$ cat config.mk
export PLATFORM = asap7
export DESIGN_NAME = f2i
export DESIGN_NICKNAME = d
export VERILOG_FILES = /design/src/rtl/flog_pkg.sv /design/src/rtl/f2i_log_sq_step.sv /design/src/rtl/f2i.sv
export SDC_FILE = /design/constraint.sdc
export NUM_CORES = 1
export LEC_CHECK = 0
export BUFFER_PORTS_ARGS = -buffer_cell BUFx2_ASAP7_75t_R
export CORE_MARGIN = 1
export CORE_UTILIZATION = 40
export CORNER = TC
export DETAILED_ROUTE_END_ITERATION = 10
export SLEW_MARGIN = 20
export SYNTH_ARGS = -nofsm -noshare
export SYNTH_HDL_FRONTEND = slang
export SYNTH_SLANG_ARGS = --single-unit
$ cat constraint.sdc
# times in ps, capacitances in fF
create_clock -name clk -period 860 [get_ports clk]
set_input_delay 129 -clock clk [delete_from_list [all_inputs] [get_ports clk]]
set_output_delay 129 -clock clk [all_outputs]
set_load 1 [all_outputs]
$ cat src/rtl/flog_pkg.sv
// Shared widths, FSM state type and exception codes for the bfloat16 log2 datapath.
package flog_pkg;

    localparam int EXP_WIDTH   = 8;
    localparam int FRACT_WIDTH = 7;
    localparam int BIAS        = 127;
    localparam int GUARD_BITS  = 4;

    // Squaring register: 1 integer bit plus FRACT_WIDTH+GUARD_BITS fraction bits.
    localparam int Y_WIDTH     = 1 + FRACT_WIDTH + GUARD_BITS;
    localparam int DATA_WIDTH  = 1 + EXP_WIDTH + FRACT_WIDTH;
    localparam int K_WIDTH     = $clog2(FRACT_WIDTH);

    typedef enum logic [1:0] {
        IDLE  = 2'd0,
        CHECK = 2'd1,
        ITER  = 2'd2,
        DONE  = 2'd3
    } ss_F2I;

    typedef logic [1:0] exc_t;
    localparam exc_t EXC_NONE = 2'b00;
    localparam exc_t EXC_ZERO = 2'b01;
    localparam exc_t EXC_NAN  = 2'b10;
    localparam exc_t EXC_INF  = 2'b11;

endpackage

$ cat src/rtl/f2i_log_sq_step.sv
// One log2 bit by squaring: y in [1,2) -> y*y in [1,4); renormalise and emit the bit.
module log_sq_step
    import flog_pkg::*;
(
    input  logic [Y_WIDTH-1:0] y_i,
    output logic [Y_WIDTH-1:0] y_o,
    output logic               bit_o
);

    logic [2*Y_WIDTH-1:0] sq;

    // sq has 2 integer bits; both selects truncate back to Y_WIDTH-1 fraction bits.
    assign sq    = y_i * y_i;
    assign bit_o = sq[2*Y_WIDTH-1];
    assign y_o   = bit_o ? sq[2*Y_WIDTH-1 -: Y_WIDTH] : sq[2*Y_WIDTH-2 -: Y_WIDTH];

endmodule

$ cat src/rtl/f2i.sv
// bfloat16 -> {unbiased exponent, log2(1.m)} front end, one log bit per cycle.
// Optional macro F2I_EXC_FLAGS_EN adds exc_o and a valid pulse for special operands.
module f2i
    import flog_pkg::*;
(
    input  logic                    clk,
    input  logic                    rst,
    input  logic                    valid_f2i_i,
    input  logic [DATA_WIDTH-1:0]   data_i,
    output logic                    busy_o,
    output logic [EXP_WIDTH-1:0]    integer_o,
    output logic [FRACT_WIDTH-1:0]  log_f_o,
`ifdef F2I_EXC_FLAGS_EN
    output logic [1:0]              exc_o,
`endif
    output logic                    valid_f2i_o
);

    ss_F2I                  state_q, state_d;
    logic [DATA_WIDTH-1:0]  data_q, data_d;
    logic [Y_WIDTH-1:0]     y_q, y_d, y_next;
    logic [K_WIDTH-1:0]     k_q, k_d;
    logic [EXP_WIDTH-1:0]   int_q, int_d;
    logic [FRACT_WIDTH-1:0] log_q, log_d;
    exc_t                   exc_q, exc_d;
    logic                   log_bit;

    logic                   sgn;
    logic [EXP_WIDTH-1:0]   exp_f;
    logic [FRACT_WIDTH-1:0] fract_f;
    exc_t                   cls;

    assign {sgn, exp_f, fract_f} = data_q;

    // Subnormals flush to zero; any negative nonzero value has no real log.
    always_comb begin
        if (exp_f == '0)
            cls = EXC_ZERO;
        else if (exp_f == '1)
            cls = (fract_f != '0 || sgn) ? EXC_NAN : EXC_INF;
        else
            cls = sgn ? EXC_NAN : EXC_NONE;
    end

    log_sq_step u_step (
        .y_i   (y_q),
        .y_o   (y_next),
        .bit_o (log_bit)
    );

    // NOTE: every next-state variable gets a default first so no latch is inferred.
    always_comb begin
        state_d = state_q;
        data_d  = data_q;
        y_d     = y_q;
        k_d     = k_q;
        int_d   = int_q;
        log_d   = log_q;
        exc_d   = exc_q;
        case (state_q)
            IDLE: begin
                if (valid_f2i_i) begin
                    data_d  = data_i;
                    state_d = CHECK;
                end
            end
            CHECK: begin
                exc_d = cls;
                if (cls == EXC_NONE) begin
                    int_d   = exp_f - EXP_WIDTH'(BIAS);
                    y_d     = {1'b1, fract_f, {GUARD_BITS{1'b0}}};
                    k_d     = K_WIDTH'(FRACT_WIDTH - 1);
                    state_d = ITER;
                end else begin
`ifdef F2I_EXC_FLAGS_EN
                    int_d   = '0;
                    log_d   = '0;
                    state_d = DONE;
`else
                    state_d = IDLE;
`endif
                end
            end
            ITER: begin
                log_d[k_q] = log_bit;
                y_d        = y_next;
                if (k_q == '0)
                    state_d = DONE;
                else
                    k_d = k_q - 1'b1;
            end
            DONE:    state_d = IDLE;
            default: state_d = IDLE;
        endcase
    end

    // NOTE: sequential state uses non-blocking assignments only.
    always_ff @(posedge clk or posedge rst) begin
        if (rst) begin
            state_q <= IDLE;
            data_q  <= '0;
            y_q     <= '0;
            k_q     <= '0;
            int_q   <= '0;
            log_q   <= '0;
            exc_q   <= EXC_NONE;
        end else begin
            state_q <= state_d;
            data_q  <= data_d;
            y_q     <= y_d;
            k_q     <= k_d;
            int_q   <= int_d;
            log_q   <= log_d;
            exc_q   <= exc_d;
        end
    end

    assign busy_o      = (state_q != IDLE);
    assign valid_f2i_o = (state_q == DONE);
    assign integer_o   = int_q;
    assign log_f_o     = log_q;
`ifdef F2I_EXC_FLAGS_EN
    assign exc_o       = exc_q;
`else
    // exc_q only reaches a port in the flagged build.
    logic unused_exc;
    assign unused_exc  = ^exc_q;
`endif

endmodule

==> out/results.ini <==
[routing]
wl_per_cell_um=1.866
postRouteAntennaNets=0
drt-m2-wl_um=577
drc=0
wl_um=1551
topRoutingLayerUsed=M5
m4_length_um=73
routed-wl-m3_um=865
drt_iter0_drc=58
avgViaCountPerCell=6.503
drtPass1Iterations=4
route.vias.total=5404

[final_layout]
fillers=1039
final_common_cell=INVx1
syn_to_final_growth_pct=10.54
drive_gt1_share_pct=40.03
final_cell_mix=100 x INVx1, 57 x XNOR2x2, 56 x NOR2x1
diodes=0
nNetsFinal=792

[global_routing]
grt_first_pass_wirelength_um=2554
grt_usage_pct=7.292
grt-ovfl-total=0
grt_pass1_vias=5298
grt_max_degree=49

[yosys]
synth_seq_area_share_pct=22.38
synth_warnings=1
syn-cell-area_um2=81.31
synth_cell_types=38
syn_inst=641
ys_ff_latch=48
synth.avg_cell_area_um2=0.1269

[clock_network]
cts_root_buf=BUFx4
clock_sinks=48
htreeDepth=2
clk_path_buf_depth=2
cts_hold_buffers=0
cts_buffers=5
clk_pin_slew_worst_paths_ps=28
tritoncts=done
insertion_delay_ps=59

[timing]
final-hold-violation-count=0
slew_viol_final=0
period_share_pct=96.35
rsz0062_at_grt=false
fin_worst_skew_ps=4.362
relSlewSlack_pct=33.37
setup_viol=0
finalWorstPathRequiredPeriod_ps=828.6
fmax_ghz=1.207
tightest_slew_ps=213.2
finalSetupTns_ps=0

[run]
maxCapViolations=0

[worst_setup_path]
required_ps=900
critPathLaunchType=flip-flop
critical_path_arrival_ps=868
worstSetupEndpointType=flip-flop
cp_slowest_stage_delay_ps=93
crit_fanout=11
cpMaxStageDelayCell=DFFASRHQNx1
crit_chain=BUFx3, NOR2x1, XNOR2x2, XNOR2x2, FAx1, INVx1, FAx1, INVx1, FAx1, INVx1, FAx1, XNOR2x2, OR4x1, OA21x2, OA21x2, OAI21x1, BUFx3, NAND2x1, OA211x2, AOI221x1
critical_path_class=flip-flop to flip-flop
critPathMostFrequentCell=FAx1

[die]
die_w_um=16.26
start_util_pct=40.78
dieHeight_um=16.26
io_pins=36
coreArea_um2=199.4
row_count=52
dieArea_um2=264.3

[min_path]
hold_path_class=flip-flop to flip-flop

[placed_design]
dpl.hpwl_um=1260
port_buffers=35
gp_congestion=0.5654

[outcome]
outcome=complete, no violations

==> worst paths after layout <==
check | to | cells after the start | from | slack, ps
max reg2reg | y_q[4] | 20 | y_q[9] | 31
min reg2reg | integer_o[1] | 1 | integer_o[1] | 58
max | y_q[4] | 20 | y_q[9] | 31
min | integer_o[1] | 1 | integer_o[1] | 58
max in group asynchronous | data_q[14] | 2 | rst | 702
min in group asynchronous | integer_o[3] | 2 | rst | 114
==> metrics by stage <==
stage	setup slack, ps	area [um2]	util, %	hold WS [ps]	std cells
after global routing	3.725	89.89	45.08	61.87	831
after floorplan	39.34	83.37	-	55.98	688
after detailed placement	22.63	88.31	44.29	59.02	816
after CTS	22.36	89.16	44.71	57.99	824
final	31.42	89.89	45.08	57.51	831
after global placement	28.87	88.31	44.29	58.64	816
==> critical path: cells and delay by family, from the launching register on <==
kind / cells / cell delay [ps]
adder cells (fa/ha/maj): 4 / 242
buffers and inverters: 5 / 138
AO/OA/AOI/OAI: 5 / 137
XOR/XNOR: 3 / 126
flip-flops: 1 / 93
AND/OR/NAND/NOR: 3 / 69
==> layout make-up <==
| type | count | area, um2 | area share (%) |
|---|---|---|---|
| clock buffers | 7 | 0.7582 | 0.8435 |
| clock inverters | 1 | 0.08748 | 0.09732 |
| inverters | 101 | 4.432 | 4.931 |
| multi-input cells | 456 | 55.78 | 62.06 |
| flip-flops and latches | 48 | 18.20 | 20.24 |
| well taps | 104 | 3.033 | 3.374 |
| tie cells | 48 | 2.100 | 2.336 |
| repair buffers | 66 | 5.497 | 6.115 |
==> logic make-up after synthesis <==
| logic type | after synthesis | share of synthesized area [%] |
|---|---|---|
| AND/OR/NAND/NOR | 189 | 21.12 |
| XOR/XNOR | 78 | 15.44 |
| AO/OA/AOI/OAI | 111 | 15.24 |
| buffers and inverters | 136 | 8.965 |
| flip-flops | 48 | 22.38 |
| other | 1 | 0.05379 |
| adder cells (fa/ha/maj) | 78 | 16.80 |
==> synth_stat cells <==
| cell | instances | area share, % |
|---|---|---|
| BUFx6f | 3 | 0.54 |
| NOR2x2 | 2 | 0.36 |
| OA211x2 | 11 | 1.6 |
| OAI22x1 | 5 | 0.90 |
| XNOR2x2 | 57 | 11 |
| BUFx3 | 1 | 0.11 |
| AO31x2 | 1 | 0.29 |
| AOI21x1 | 8 | 1.1 |
| AO21x1 | 22 | 2.4 |
| XOR2x2 | 18 | 3.6 |
| OR4x1 | 10 | 1.3 |
| AO22x1 | 1 | 0.16 |
| OR3x1 | 18 | 1.9 |
| MAJx2 | 31 | 5.0 |
| BUFx2 | 29 | 2.6 |
| NOR2x1 | 56 | 6.0 |
| AOI221x1 | 2 | 0.50 |
| NAND3x1 | 1 | 0.20 |
| AND4x1 | 9 | 1.1 |
| OA33x2 | 1 | 0.18 |
| NOR3x1 | 2 | 0.39 |
| OA31x2 | 2 | 0.54 |
| AND2x2 | 16 | 1.7 |
| AOI22x1 | 1 | 0.18 |
| FAx1 | 47 | 12 |
| INVx1 | 101 | 5.4 |
| AND3x1 | 8 | 0.86 |
| XNOR2x1 | 3 | 0.65 |
| OAI21x1 | 8 | 1.1 |
| NAND2x1 | 35 | 3.8 |
| OA21x2 | 45 | 5.6 |
| DFFASRHQNx1 | 48 | 22 |
| AO32x1 | 3 | 0.43 |
| BUFx4f | 2 | 0.29 |
| OR5x1 | 1 | 0.14 |
| OA22x2 | 1 | 0.18 |
| OR2x2 | 31 | 3.3 |
| TIEHIx1 | 1 | 0.054 |
==> state kept, by name (all words and copies together), names as in the netlist <==
signal / flops
data_q: 16
integer_o: 8
state_q: 2
y_q: 12
log_f_o: 7
k_q: 3
==> repair_timing <==
item / 4_1_cts / 5_1_grt
resized for setup: 0 / 0
endpoints found under the setup margin: 0 / 4
setup buffers: 0 / 7
==> per-layer routing <==
metal  GRT usage, %  up-vias
M1                -     2056
M2            15.75     3110
M3            16.78      208
M4            1.265       30
M5            1.112        0
M6                0        0
M7                0        -
Power is left out: the tool's default activity adds up to more than one toggle a clock period on the data nets, which glitch-free logic cannot reach.
